`src/rtl/uart_arb_pkg.sv`:
```
// Shared types and UART register map for the UART port arbiter.
package uart_arb_pkg;

  typedef enum logic [2:0] {
    ST_IDLE,
    ST_STAT_ISSUE,
    ST_STAT_WAIT,
    ST_DATA_ISSUE,
    ST_DATA_WAIT,
    ST_GUARD,
    ST_RESP
  } arb_state_e;

  typedef enum logic [1:0] {
    RESP_OK      = 2'd0,
    RESP_EMPTY   = 2'd1,
    RESP_TIMEOUT = 2'd2
  } resp_status_e;

  localparam logic [3:0] ADDR_RX_READY = 4'h0;
  localparam logic [3:0] ADDR_RX_DATA  = 4'h1;
  localparam logic [3:0] ADDR_TX_DATA  = 4'h3;
  localparam logic [3:0] ADDR_TX_READY = 4'h4;

endpackage

```
`src/rtl/uart_port_arbiter_rr_arbiter.sv`:
```
// Combinational round-robin pick: first requester after last_grant, with wrap.
module rr_arbiter #(
  parameter int NumReq = 2,
  parameter int IdxW   = $clog2(NumReq)
) (
  input  logic [NumReq-1:0] req,
  input  logic [IdxW-1:0]   last_grant,
  output logic [IdxW-1:0]   grant,
  output logic              any_req
);

  int              idx;
  logic [IdxW-1:0] cand;

  // Scan from the farthest offset down so the nearest requester wins last.
  always_comb begin
    grant   = last_grant;
    any_req = |req;
    idx     = 0;
    cand    = '0;
    for (int off = NumReq; off >= 1; off--) begin
      idx = int'(last_grant) + off;
      if (idx >= NumReq) idx = idx - NumReq;
      cand = IdxW'(idx);
      if (req[cand]) grant = cand;
    end
  end

endmodule

```
`src/rtl/uart_port_arbiter.sv`:
```
// Shares the UART CPU register port between NumReq byte requesters,
// running the status-poll plus data-move sequence for each granted request.
module uart_port_arbiter
  import uart_arb_pkg::*;
#(
  parameter int NumReq        = 2,
  parameter int PollLimit     = 1024,
  parameter int TxGuardCycles = 2
) (
  input  logic                   clk,
  input  logic                   rst_n,
  input  logic [NumReq-1:0]      req,
  input  logic [NumReq-1:0]      req_we,
  input  logic [NumReq-1:0][7:0] req_wdata,
  output logic [NumReq-1:0]      resp_valid,
  output logic [7:0]             resp_data,
  output logic [1:0]             resp_status,
  output logic                   busy,
  output logic [3:0]             uart_addr,
  output logic [7:0]             uart_wdata,
  output logic                   uart_addr_strobe,
  input  logic [7:0]             uart_data
);

  localparam int IdxW   = $clog2(NumReq);
  localparam int PollW  = (PollLimit < 1) ? 1 : $clog2(PollLimit + 1);
  localparam int GuardW = (TxGuardCycles < 2) ? 1 : $clog2(TxGuardCycles);
  localparam logic [PollW:0]    PollLimitW = (PollW + 1)'(PollLimit);
  localparam logic [GuardW-1:0] GuardLast  =
      (TxGuardCycles < 1) ? '0 : GuardW'(TxGuardCycles - 1);

  arb_state_e        state;
  logic [IdxW-1:0]   grant;
  logic [IdxW-1:0]   last_grant;
  logic [IdxW-1:0]   pick;
  logic              any_req;
  logic              we_q;
  logic [7:0]        wdata_q;
  logic [PollW-1:0]  poll_cnt;
  logic [PollW:0]    poll_inc;
  logic [GuardW-1:0] guard_cnt;
  logic [NumReq-1:0] grant_onehot;

  rr_arbiter #(
    .NumReq(NumReq),
    .IdxW  (IdxW)
  ) u_rr (
    .req       (req),
    .last_grant(last_grant),
    .grant     (pick),
    .any_req   (any_req)
  );

  // The extra top bit of poll_inc flags a counter that is already saturated.
  assign poll_inc     = {1'b0, poll_cnt} + (PollW + 1)'(1);
  assign grant_onehot = NumReq'(1) << grant;

  always_ff @(posedge clk or negedge rst_n) begin
    if (!rst_n) begin
      state            <= ST_IDLE;
      grant            <= '0;
      last_grant       <= IdxW'(NumReq - 1);
      we_q             <= 1'b0;
      wdata_q          <= '0;
      poll_cnt         <= '0;
      guard_cnt        <= '0;
      resp_valid       <= '0;
      resp_data        <= '0;
      resp_status      <= RESP_OK;
      busy             <= 1'b0;
      uart_addr        <= '0;
      uart_wdata       <= '0;
      uart_addr_strobe <= 1'b0;
    end else begin
      case (state)
        ST_IDLE: begin
          if (any_req) begin
            grant            <= pick;
            we_q             <= req_we[pick];
            wdata_q          <= req_wdata[pick];
            poll_cnt         <= '0;
            uart_addr        <= req_we[pick] ? ADDR_TX_READY : ADDR_RX_READY;
            uart_addr_strobe <= 1'b1;
            busy             <= 1'b1;
            state            <= ST_STAT_ISSUE;
          end
        end

        ST_STAT_ISSUE: begin
          uart_addr_strobe <= 1'b0;
          state            <= ST_STAT_WAIT;
        end

        // Only bit 0 of a status read carries meaning.
        ST_STAT_WAIT: begin
          if (uart_data[0]) begin
            uart_addr_strobe <= 1'b1;
            if (we_q) begin
              uart_addr  <= ADDR_TX_DATA;
              uart_wdata <= wdata_q;
            end else begin
              uart_addr  <= ADDR_RX_DATA;
            end
            state <= ST_DATA_ISSUE;
          end else if (we_q) begin
            poll_cnt <= poll_inc[PollW] ? poll_cnt : poll_inc[PollW-1:0];
            if ((PollLimit != 0) && (poll_inc == PollLimitW)) begin
              resp_valid  <= grant_onehot;
              resp_status <= RESP_TIMEOUT;
              state       <= ST_RESP;
            end else begin
              uart_addr        <= ADDR_TX_READY;
              uart_addr_strobe <= 1'b1;
              state            <= ST_STAT_ISSUE;
            end
          end else begin
            resp_valid  <= grant_onehot;
            resp_status <= RESP_EMPTY;
            state       <= ST_RESP;
          end
        end

        ST_DATA_ISSUE: begin
          uart_addr_strobe <= 1'b0;
          if (!we_q) begin
            state <= ST_DATA_WAIT;
          end else if (TxGuardCycles == 0) begin
            resp_valid  <= grant_onehot;
            resp_status <= RESP_OK;
            state       <= ST_RESP;
          end else begin
            guard_cnt <= '0;
            state     <= ST_GUARD;
          end
        end

        ST_DATA_WAIT: begin
          resp_data   <= uart_data;
          resp_valid  <= grant_onehot;
          resp_status <= RESP_OK;
          state       <= ST_RESP;
        end

        // Give the UART time to drop write_ready before the next TX poll.
        ST_GUARD: begin
          if (guard_cnt == GuardLast) begin
            resp_valid  <= grant_onehot;
            resp_status <= RESP_OK;
            state       <= ST_RESP;
          end else begin
            guard_cnt <= guard_cnt + GuardW'(1);
          end
        end

        ST_RESP: begin
          resp_valid <= '0;
          last_grant <= grant;
          busy       <= 1'b0;
          state      <= ST_IDLE;
        end

        default: begin
          resp_valid       <= '0;
          uart_addr_strobe <= 1'b0;
          busy             <= 1'b0;
          state            <= ST_IDLE;
        end
      endcase
    end
  end

endmodule

```
`config.mk`:
```
export PLATFORM = asap7
export DESIGN_NAME = uart_port_arbiter
export DESIGN_NICKNAME = d
export VERILOG_FILES = /design/src/rtl/uart_arb_pkg.sv /design/src/rtl/uart_port_arbiter_rr_arbiter.sv /design/src/rtl/uart_port_arbiter.sv
export SDC_FILE = /design/constraint.sdc
export NUM_CORES = 1
export LEC_CHECK = 0
export ABC_AREA = 1
export BUFFER_PORTS_ARGS = -buffer_cell BUFx2_ASAP7_75t_R
export CAP_MARGIN = 5
export CORE_ASPECT_RATIO = 0.5
export CORE_MARGIN = 2.5
export CORE_UTILIZATION = 50
export CORNER = BC
export CTS_BUF_LIST = BUFx8_ASAP7_75t_R
export DETAILED_ROUTE_END_ITERATION = 7
export GPL_ROUTABILITY_DRIVEN = 0
export GPL_TIMING_DRIVEN = 0
export HOLD_SLACK_MARGIN = 6.0
export PLACE_DENSITY = 0.72
export SLEW_MARGIN = 20
export SYNTH_ARGS = -nofsm -noshare
export SYNTH_HDL_FRONTEND = slang
export SYNTH_HIERARCHICAL = 1
export SYNTH_MINIMUM_KEEP_SIZE = 0
export SYNTH_SLANG_ARGS = --single-unit
```
`constraint.sdc`:
```
# times in ps, capacitances in fF
create_clock -name clk -period 256 [get_ports clk]
set_input_delay 38.4 -clock clk [delete_from_list [all_inputs] [get_ports clk]]
set_output_delay 38.4 -clock clk [all_outputs]
set_load 5 [all_outputs]
```
# Yosys cells after proc, flatten, opt, wreduce, memory -nomap -nowiden
# Index checks and enable logic that the tools add are counted.
word_totals:
  ff_bits: 52
  latch_bits: 0
  ram_bits: 0
  mem_bits_ro: 0
  inputBits: 30
  output_inout_bits: 26
  wordCells: 113
  n_memories: 0
op_classes:
  add_sub_neg: 6
  mul: 0
  n_div: 0
  order_cmp: 5
  eq_ne: 16
  shifts: 1
  mux: 50
  bitwise_logic: 3
  reduce_logical: 18
op_table:
  columns: ["operator", "count"]
  rows:
  - ["11-bit 2-to-1 mux", 4]
  - ["11-bit case mux with 2 select lines", 1]
  - ["2-bit 2-to-1 mux", 9]
  - ["3-bit 2-to-1 mux", 6]
  - ["3-bit case mux with 6 select lines", 1]
  - ["1-bit 2-to-1 mux", 17]
  - ["4-bit 2-to-1 mux", 4]
  - ["8-bit 2-to-1 mux", 2]
  - ["4-bit AND reduction", 4]
  - ["11-bit by 1-bit adder with 12-bit output (second input constant)", 1]
  - ["12-bit by 11-bit == test with 1-bit output (second input constant)", 1]
  - ["2-bit != test (second input constant)", 6]
  - ["3-bit == test (second input constant)", 3]
  - ["3-bit != test (second input constant)", 3]
  - ["2-bit case mux with 4 select lines", 1]
  - ["4-bit case mux with 2 select lines", 1]
  - ["2-bit AND reduction", 4]
  - ["3-bit by 2-bit == test with 1-bit output (second input constant)", 2]
  - ["1-bit by 2-bit less-than comparator with 1-bit output (second input constant)", 3]
  - ["2-bit case mux with 3 select lines", 1]
  - ["3-bit OR reduction", 2]
  - ["5-bit AND reduction", 1]
  - ["5-bit OR reduction", 1]
  - ["1-bit case mux with 2 select lines", 2]
  - ["other kinds (15)", 19]

# Logic depth before layout (Yosys ltp)
# Gate-level depths: netlist (run 1).
logic_depth:
  depth_word: 12
  depth_mapped: 9
  mapped_depth_nobuf: 8

# By module
# Netlist (run 1), hierarchy kept.
modules_own_cells:
  columns: ["module", "instances", "cells_per_inst", "area_each_um2", "seq_area_each_um2"]
  rows:
  - ["uart_port_arbiter", 1, 330, 43.988, 19.333]
  - ["rr_arbiter", 1, 4, 0.467, 0.000]

# Worst setup path before layout (run 1)
# No wires, ideal clock.
synth_timing:
  path_type: "register to register"
  start: "register state[2]"
  end: "register poll_cnt[10]"
  setup_time_ps: 15.0
  arrival_ps: 173.8
  required_time_ps: 241.0
  setup_slack_ps: 67.2
  path_stages_with_launch: 9
  path_buffers: 1
  period_less_slack_ps: 188.8
  path_cell_list: "DFFASRHQNx1 -> AND2x4 -> NAND2x2 -> NOR2x2 -> INVx2 -> AND2x4 -> BUFx3 -> OAI21x1 -> NAND2x1"
synth_between:
  elab_chain_len: 3
  word_cells_on_any_way: 9
  cone_classes: "eq/ne (5); mux (1); reduce/logical (3)"
synth_rtl:
  columns: ["item", "line_no", "rtl"]
  rows:
  - ["from (decl)", "uart_port_arbiter.sv:32", "arb_state_e state;"]
  - ["from (signal assigned)", "uart_port_arbiter.sv:60", "state <= ST_IDLE;"]
  - ["from (signal assigned)", "uart_port_arbiter.sv:85", "state <= ST_STAT_ISSUE;"]
  - ["from (signal assigned)", "uart_port_arbiter.sv:91", "state <= ST_STAT_WAIT;"]
  - ["3-bit by 2-bit == test with 1-bit output or 3-bit zero test (tied branches)", "uart_port_arbiter.sv:75", "case (state)"]
  - ["2-bit != test (no line) or 2-bit nonzero test (tied branches)", null, null]
  - ["5-bit AND reduction (no line)", null, null]
  - ["to (signal assigned)", "uart_port_arbiter.sv:106", "poll_cnt <= poll_inc[PollW] ? poll_cnt : poll_inc[PollW-1:0];"]
  - ["to (decl)", "uart_port_arbiter.sv:39", "logic [PollW-1:0] poll_cnt;"]
# Parallel ways exist; a longest one is shown, timed or not.
# A chain may end at the register's enable or synchronous reset.

# Worst setup path after layout (run 1)
layout_timing:
  start: "register state[2]"
  end: "register resp_valid[0]"
layout_between:
  elab_chain_len: 4
  word_cells_on_any_way: 13
  cone_classes: "eq/ne (8); mux (1); bitwise (1); reduce/logical (3)"
layout_rtl:
  columns: ["item", "line_no", "rtl"]
  rows:
  - ["3-bit by 2-bit == test with 1-bit output (tied with other cells)", "uart_port_arbiter.sv:75", null]
  - ["3-bit OR reduction (no line)", null, null]
  - ["1-bit inverter (no line)", null, null]
  - ["4-bit AND reduction (no line)", null, null]
  - ["to (signal assigned)", "uart_port_arbiter.sv:108", "resp_valid <= grant_onehot;"]
  - ["to (signal assigned)", "uart_port_arbiter.sv:117", "resp_valid <= grant_onehot;"]
  - ["to (signal assigned)", "uart_port_arbiter.sv:128", "resp_valid <= grant_onehot;"]
  - ["to (decl)", "uart_port_arbiter.sv:15", "output logic [NumReq-1:0] resp_valid,"]
# Parallel ways exist; a longest one is shown, timed or not.

==> results of run 1 <==
==> metal layers <==
metal,vias to the layer above,track usage
M7,-,0
M5,0,0.0118
M4,28,0.0326
M6,0,0
M3,166,0.0945
M2,1648,0.101
M1,1209,-
==> flip-flops by register name, indices dropped and copies added, names as in the netlist, 2 cells and up <==
| name | cells |
|---|---|
| poll_cnt | 11 |
| resp_data | 8 |
| uart_wdata | 8 |
| wdata_q | 8 |
| state | 3 |
| uart_addr | 3 |
| resp_status | 2 |
| resp_valid | 2 |
==> synthesized netlist by cell type, types with 2 or more instances <==
cell	instances	area share
INVx1	54	0.053
DFFASRHQNx1	51	0.43
NOR2x1	43	0.085
AO21x1	39	0.077
NAND2x1	37	0.073
OAI21x1	21	0.055
AND3x1	16	0.031
AND2x2	14	0.028
AOI21x1	9	0.024
NOR2x2	6	0.020
OA21x2	6	0.014
BUFx2	5	0.0082
NAND2x2	4	0.013
NAND3x1	4	0.014
XOR2x2	4	0.014
AND2x4	3	0.0098
BUFx6f	3	0.0098
INVx2	3	0.0039
BUFx3	2	0.0039
==> final timing paths <==
kind,start,to,cells after the start
max,state[2],resp_valid[0],7
max in group asynchronous,rst_n,last_grant,1
min,uart_data[1],resp_data[1],3
min reg2reg,resp_status[0],resp_status[0],1
max reg2reg,state[2],resp_valid[0],7
min in group asynchronous,rst_n,wdata_q[3],1
==> power groups by stage <==
stage | Combinational, mW | Sequential (mW) | Clock [mW]
floorplan | 0.734 | 0.493 | 0
global placement | 0.878 | 0.500 | 0
detailed placement | 0.887 | 0.502 | 0
CTS | 0.891 | 0.495 | 0.198
global route | 0.925 | 0.501 | 0.206
finish | 0.881 | 0.495 | 0.195
==> kinds of logic (layout without fill, tap and decap cells) <==
| logic type | after synthesis | after routing | synth area share |
|---|---|---|---|
| compound gates | 78 | 78 | 0.179 |
| xor+xnor | 5 | 5 | 0.0180 |
| buf+inv | 67 | 129 | 0.0790 |
| flops | 51 | 51 | 0.435 |
| other cells | 2 | 52 | 0.00197 |
| simple gates | 131 | 131 | 0.287 |
==> tightest hold or removal path: cells and delay by family <==
family	cells	cell delay [ps]
buf+inv	1	10
compound gates	1	12
simple gates	1	11
==> layout make-up <==
type                    count  area share
plain buffers              10      0.0184
multi-input cells         214       0.406
tie cells                  52      0.0429
clock buffers               5      0.0165
flip-flops and latches     51       0.365
repair buffers             54      0.0743
inverters                  57      0.0479
well taps                  46      0.0253
clock inverters             3     0.00358
==> reports/results.ini, run 1 <==
[run_status]
status=finished, final reports clean

[detailed_routing]
routed.top_layer=M5
finalWirelength_um=862
wl_m4_um=107
wl_per_cell_um=1.75
drtPass1Iterations=3
route.m3.wl_um=393
via_count=3051
drc=0
routedLengthm2_um=326
drtIter0Drc=52
postRouteAntennaNets=0
routed_via_density=6.20

[finish]
final_nets=475
n_antenna_cell=0
multi_input_area_um2=21.5
register_area_um2=19.3
drive_gt1_frac=0.258
fin_util=0.642
n_fill_cell=478
final_common_cell=BUFx2
syn2layout_area_growth_pct=19.2
instances_no_fill=492
final_cell_mix=59 x BUFx2, 55 x INVx1, 51 x DFFASRHQNx1, 51 x TIEHIx1, 43 x NOR2x1
final_cell_area_um2=53.0

[cts]
ctsResizeCount=0
cts-buffers-inserted=5
htreeDepth=2
post-cts-setup-buffers=0
cts_tree=built
cts_buffer_depth=2
hold_buffers=0
cts-root-buf=BUFx8
clk_latency_ps=38
path_clk_slew_ps=15
cts_num_sinks=51

[worst_setup_path]
crit_fanout=10
max_stage_delay_ps=58
crit_family=simple AND/OR/NAND/NOR gates
slowest_stage=DFFASRHQNx1
crit_buf_inv=2
path_class=reg -> reg
end_kind=register
worstPathCellList=AND2x4, NAND2x2, BUFx6f, INVx1, AOI21x1, NAND3x1, NAND2x1
critical_path_required_ps=282
critPathLaunchType=register
critical_path_arrival_ps=236
reg2reg_slack_ps=46

[power]
combPwrFrac=0.561
clkPwrFrac=0.124
seq_power_share=0.315
intPower_mw=0.847
p_sw_mw=0.724
sw_frac_of_total=0.461
power_density_mw_per_mm2=29600
p_leak_nw=25.4
total_power_mw=1.57
ir_drop_mv=10.6

[sta]
min_period_ps=210
layout_setup_ws_ps=45.9
setup_viol=0
final-hold-violation-count=0
hold_ws_ps=22.0
slew_headroom=0.451
worst_slew_pin_slew_ps=176
clock.fmax_ghz=4.76
setup_tns_ps=0
slew_violations=0
clock_skew_ps=2.75
fin_crit_sh=0.821
rsz0062_at_grt=no

[min_path]
hp-class=in -> reg

[place]
numPortBuffers=54
place_ws_ps=49.6
dp_hpwl_um=686
place_area_um2=51.9
place_inst=484

[floorplan]
die-area_um2=214
io_pins=56
die_y_um=11.7
die_w_um=18.3
core-area_um2=82.5
initial_core_util=0.539
fp-row-count=23

[synthesis]
synthCells=334
synth-async-reset-ratio=1.00
synth-warning-count=33
synthFlopType=DFFASRHQNx1
ys_types=29
ys_seq_elements=51
yosysSeqAreaShare=0.435
syn_avg_cell_area_um2=0.133
synthesis.area_um2=44.5

[global_routing]
grt.overflow.total=0
grt_first_pass_wirelength_um=1380
grt.total_usage=0.0491
grt_start_max_net_pins=52
first_global_vias=2885

[run]
max_cap_violations=0

No activity file was read; power rests on OpenSTA's default activity.
==> run 2: changes to the inputs <==
--- a/config.mk
+++ b/config.mk
@@ -17,7 +17,7 @@
 export GPL_ROUTABILITY_DRIVEN = 0
 export GPL_TIMING_DRIVEN = 0
 export HOLD_SLACK_MARGIN = 6.0
-export PLACE_DENSITY = 0.72
+export PLACE_DENSITY = 0.75
 export SLEW_MARGIN = 20
 export SYNTH_ARGS = -nofsm -noshare
 export SYNTH_HDL_FRONTEND = slang
==> constraint.sdc (replaced) <==
# times in ps, capacitances in fF
create_clock -name clk -period 190 [get_ports clk]
set_input_delay 28.5 -clock clk [delete_from_list [all_inputs] [get_ports clk]]
set_output_delay 28.5 -clock clk [all_outputs]
set_load 5 [all_outputs]
==> run 2 against run 1 <==
Final cell count grew 6.5%. Maximum frequency up 9.8%. First-iteration DRC count grew 50%. Sequential share of layout area fell by 2.2 points. Hold slack worse by 9.5 ps. The run now ends with setup timing unresolved. Worst setup slack worse by 47 ps.
==> reports/results.ini, run 2 (synthesized netlist as in run 1, its figures left out) <==
[run_status]
status=finished with violations
violations=setup timing

[sta]
setup_viol=8
fin_crit_sh=1.01
slew_headroom=0.445
slew_violations=0
clock_skew_ps=2.81
clock.fmax_ghz=5.23
rsz0062_at_grt=yes
layout_setup_ws_ps=-1.33
worst_slew_pin_slew_ps=178
setup_tns_ps=-5.45
min_period_ps=191
final-hold-violation-count=0

[finish]
final_cell_mix=57 x BUFx2, 51 x DFFASRHQNx1, 51 x TIEHIx1
drive_gt1_frac=0.328
final_common_cell=BUFx2
n_antenna_cell=0
largest_reg_flops=11
regMostFlops=poll_cnt
fin_util=0.683
n_fill_cell=432
final_nets=507
syn2layout_area_growth_pct=26.7

[cts]
cts_tree=built
cts_num_sinks=51
cts-root-buf=BUFx8
cts-buffers-inserted=5
htreeDepth=2
cts_buffer_depth=2
clk_latency_ps=39
path_clk_slew_ps=14

[floorplan]
die_y_um=11.7
core-area_um2=82.5
fp-row-count=23
die_w_um=18.3
die-area_um2=214
io_pins=56
initial_core_util=0.539

[power]
total_power_mw=2.25
power_density_mw_per_mm2=39900
ir_drop_mv=16.5
p_leak_nw=30.0

[detailed_routing]
postRouteAntennaNets=0
via_count=3236
drc=0
wl_per_cell_um=1.74
drtIter0Drc=78
finalWirelength_um=914
drtPass1Iterations=3
routed_via_density=6.18

[global_routing]
grt_first_pass_wirelength_um=1490
grt.total_usage=0.0526
grt.overflow.total=0
first_global_vias=3044
grt_start_max_net_pins=52

[worst_setup_path]
critical_path_required_ps=214
path_class=reg -> reg
critical_path_arrival_ps=215
critPathLaunchType=register
end_kind=register
crit_fanout=5

[min_path]
hp-class=in -> reg

[place]
numPortBuffers=54
dp_hpwl_um=691

[run]
max_cap_violations=0

==> run 2: cell count changes in the layout (fill, tap and decap cells not counted) <==
cell	previous run	this run
BUFx3	2	32
INVx1	55	48
INVx2	4	9
BUFx6f	3	6
NAND2x1	37	34
NAND2x2	4	7
BUFx2	59	57
INVx3	0	2
BUFx4f	0	1
==> run 2: worst paths after layout <==
check / start / end / slack (ps) / depth (start not counted)
worst max-delay path: poll_cnt[2] / poll_cnt[8] / -1 / 9
worst min-delay path: uart_data[2] / resp_data[2] / 12 / 3
worst max register to register: poll_cnt[2] / poll_cnt[8] / -1 / 9
worst min register to register: resp_status[0] / resp_status[0] / 39 / 1
max in group asynchronous: rst_n / last_grant / 101 / 1
min in group asynchronous: rst_n / uart_wdata[3] / 17 / 1
==> run 2: power by group <==
part / switching [mW] / internal, mW / total [mW]
logic: 0.791 / 0.535 / 1.33
registers: 0.0886 / 0.569 / 0.658
clock network: 0.137 / 0.126 / 0.263
total: 1.02 / 1.23 / 2.25
==> run 2: layout make-up <==
class,instances,area [um2],area share
plain buffers,8,0.919,0.0163
clock buffers,5,0.875,0.0155
clock inverters,3,0.190,0.00337
inverters,57,2.67,0.0474
multi-input cells,214,21.7,0.385
flip-flops and latches,51,19.3,0.343
well taps,46,1.34,0.0238
tie cells,52,2.27,0.0404
repair buffers,88,7.03,0.125
==> run 2: worst max-delay path, stage by stage (launching register included) <==
cell         delay [ps]
DFFASRHQNx1          50
NOR2x2               18
NAND3x2              17
NOR2x1               14
NAND2x1              12
AOI21x1              15
NOR2x2               15
BUFx6f               17
NAND2x1               8
NAND2x1               8
==> run 2: per-layer routing <==
metal  vias to the layer above  GRT usage  wire, um
M1                        1273          -         -
M2                        1745      0.111       334
M3                         187      0.103       433
M4                          31     0.0331       124
M5                           0    0.00763        21
M6                           0          0         0
M7                           -          0         0
==> run 2: per-stage QoR <==
step	area, um2	setup WS [ps]	hold slack, ps	instances
after floorplan	46.6	1.21	2.71	384
after global placement	51.9	-14.3	38.5	484
after detailed placement	51.9	-15.3	39.0	484
after CTS	55.0	-1.24	11.8	513
after global routing	56.3	-8.02	11.7	524
final	56.3	-1.33	12.5	524
==> run 2: what timing repair did <==
| item | CTS | global route |
|---|---|---|
| endpoints found under the hold margin | 0 | 0 |
| hold buffers | 0 | 0 |
| endpoints found under the setup margin | 35 | 36 |
| pin swaps | 6 | 11 |
| resized for setup | 11 | 7 |
| setup buffers | 21 | 12 |
| cloned | 1 | 0 |
==> run 3: changes to the inputs <==
--- a/config.mk
+++ b/config.mk
@@ -18,6 +18,8 @@
 export GPL_TIMING_DRIVEN = 0
 export HOLD_SLACK_MARGIN = 6.0
 export PLACE_DENSITY = 0.75
+export REMOVE_ABC_BUFFERS = 1
+export SETUP_SLACK_MARGIN = 5.0
 export SLEW_MARGIN = 20
 export SYNTH_ARGS = -nofsm -noshare
 export SYNTH_HDL_FRONTEND = slang
==> run 3 against run 2 <==
The run still ends with setup timing unresolved. Via count rose by 3.6%. Sequential power barely moved. Power rose by 5.0%. Final cell count rose by 1.1%. Critical path depth fell by 2. Register-to-register slack barely moved. Sequential share of layout area fell by 0.68 points.
==> reports/results.ini, run 3 (synthesized netlist as in run 1, its figures left out) <==
[global_routing]
grt_use_m3=0.103
first_global_vias=3112
gr-usage-m4=0.0216
grt_first_pass_wirelength_um=1500
grt_start_max_net_pins=52
m2_usage=0.117
grt.total_usage=0.0531
grt.overflow.total=0
grt_busiest_layer=M2

[finish]
final_cell_area_um2=57.5
syn2layout_area_growth_pct=29.3
instances_no_fill=530
largest_reg_flops=11
n_fill_cell=386
n_antenna_cell=0
multi_input_area_um2=22.0
drive_gt1_frac=0.347
final_common_cell=BUFx2
final_nets=513
register_area_um2=19.3
final_cell_mix=54 x BUFx2, 51 x DFFASRHQNx1, 51 x TIEHIx1
regMostFlops=poll_cnt

[sta]
worst_slew_pin_slew_ps=180
rsz0062_at_grt=yes
fin_crit_sh=1.01
clock.fmax_ghz=5.20
final-hold-violation-count=0
hold_ws_ps=12.2
slew_violations=0
min_period_ps=192
setup_viol=8
layout_setup_ws_ps=-2.38
slew_headroom=0.439
clock_skew_ps=3.24

[floorplan]
die-area_um2=214
initial_core_util=0.539
io_pins=56
die_w_um=18.3
fp-row-count=23
core-area_um2=82.5
die_y_um=11.7

[power]
total_power_mw=2.36
ir_drop_mv=18.7
power_density_mw_per_mm2=41100
p_leak_nw=31.0

[worst_setup_path]
critical_path_arrival_ps=216
critical_path_required_ps=214
reg2reg_from=state[2]
critPathLaunchType=register
end_kind=register
path_class=reg -> reg
r2r_end=poll_cnt[4]
reg2reg_slack_ps=-2
crit_end=poll_cnt[4]
reg2reg_depth=7
crit_fanout=11
critPathLaunch=state[2]

[place]
numPortBuffers=54
place_area_um2=50.9
place_inst=474
dp_hpwl_um=657

[detailed_routing]
via_count=3351
finalWirelength_um=930
wl_per_cell_um=1.75
postRouteAntennaNets=0
drc=0
routed_via_density=6.32
drtPass1Iterations=4
drtIter0Drc=89

[run_status]
violations=setup timing
status=finished with violations

[cts]
clk_latency_ps=39
cts-buffers-inserted=5
cts-root-buf=BUFx8
hold_buffers=0
cts_num_sinks=51
path_clk_slew_ps=15
cts_tree=built
htreeDepth=2
cts_buffer_depth=2

[run]
max_cap_violations=0

[min_path]
min_from=uart_data[7]
holdPathStages=3
hp-class=in -> reg

[run 3: cell types whose count changed in the layout (fill, tap and decap cells not counted), sizes merged]
cell / before / now
INV: 60 / 58
BUF: 101 / 108
NOR2: 49 / 50
[run 3: area by class of cell]
cell class	instances	share of cell area
multi-input cells	215	0.384
flip-flops and latches	51	0.336
repair buffers	101	0.147
inverters	57	0.0469
tie cells	52	0.0396
well taps	46	0.0233
clock buffers	7	0.0213
clock inverters	1	0.00152
[run 3: how the worst min path moves through the flow]
stage                                 to  slack, ps
final                       resp_data[7]         12
after global routing        resp_data[2]         11
after CTS                   resp_data[4]         12
after detailed placement  resp_status[0]         38
after global placement    resp_status[0]         38
after floorplan               last_grant          3
[run 3: layer usage]
layer	up-vias	wire (um)
M1	1286	-
M3	210	443
M7	-	0
M5	0	39
M6	0	0
M4	36	102
M2	1819	346
[run 3: timing repair]
action                                 4_1_cts  5_1_grt
pin swaps                                   16        9
setup buffers                               33       14
setup endpoints to repair                   48       30
cloned                                       1        0
endpoints found under the hold margin        0        0
resized for setup                           12        9
[run 3: power breakdown]
part,internal [mW],leakage [nW],switching [mW],total [mW]
clock network,0.170,1.13,0.138,0.308
registers,0.569,5.59,0.0875,0.656
logic,0.581,24.3,0.814,1.39
[run 3: critical path: stages (launching register included)]
cell         delay (ps)
DFFASRHQNx1          56
AND2x4               22
NAND2x2              12
BUFx6f               18
AOI21x1              22
BUFx6f               24
OAI21x1              10
NAND2x1              11
[run 3: per-stage QoR]
step           worst slack (ps)   util  setup TNS (ps)
2_1_floorplan             -43.9      -            -788
3_3_place_gp              -68.7  0.618           -1557
3_5_place_dp              -74.7  0.618           -1666
4_1_cts                  -0.521  0.678          -0.521
5_1_grt                   -4.59  0.697           -34.6
6_report                  -2.38  0.697           -10.7
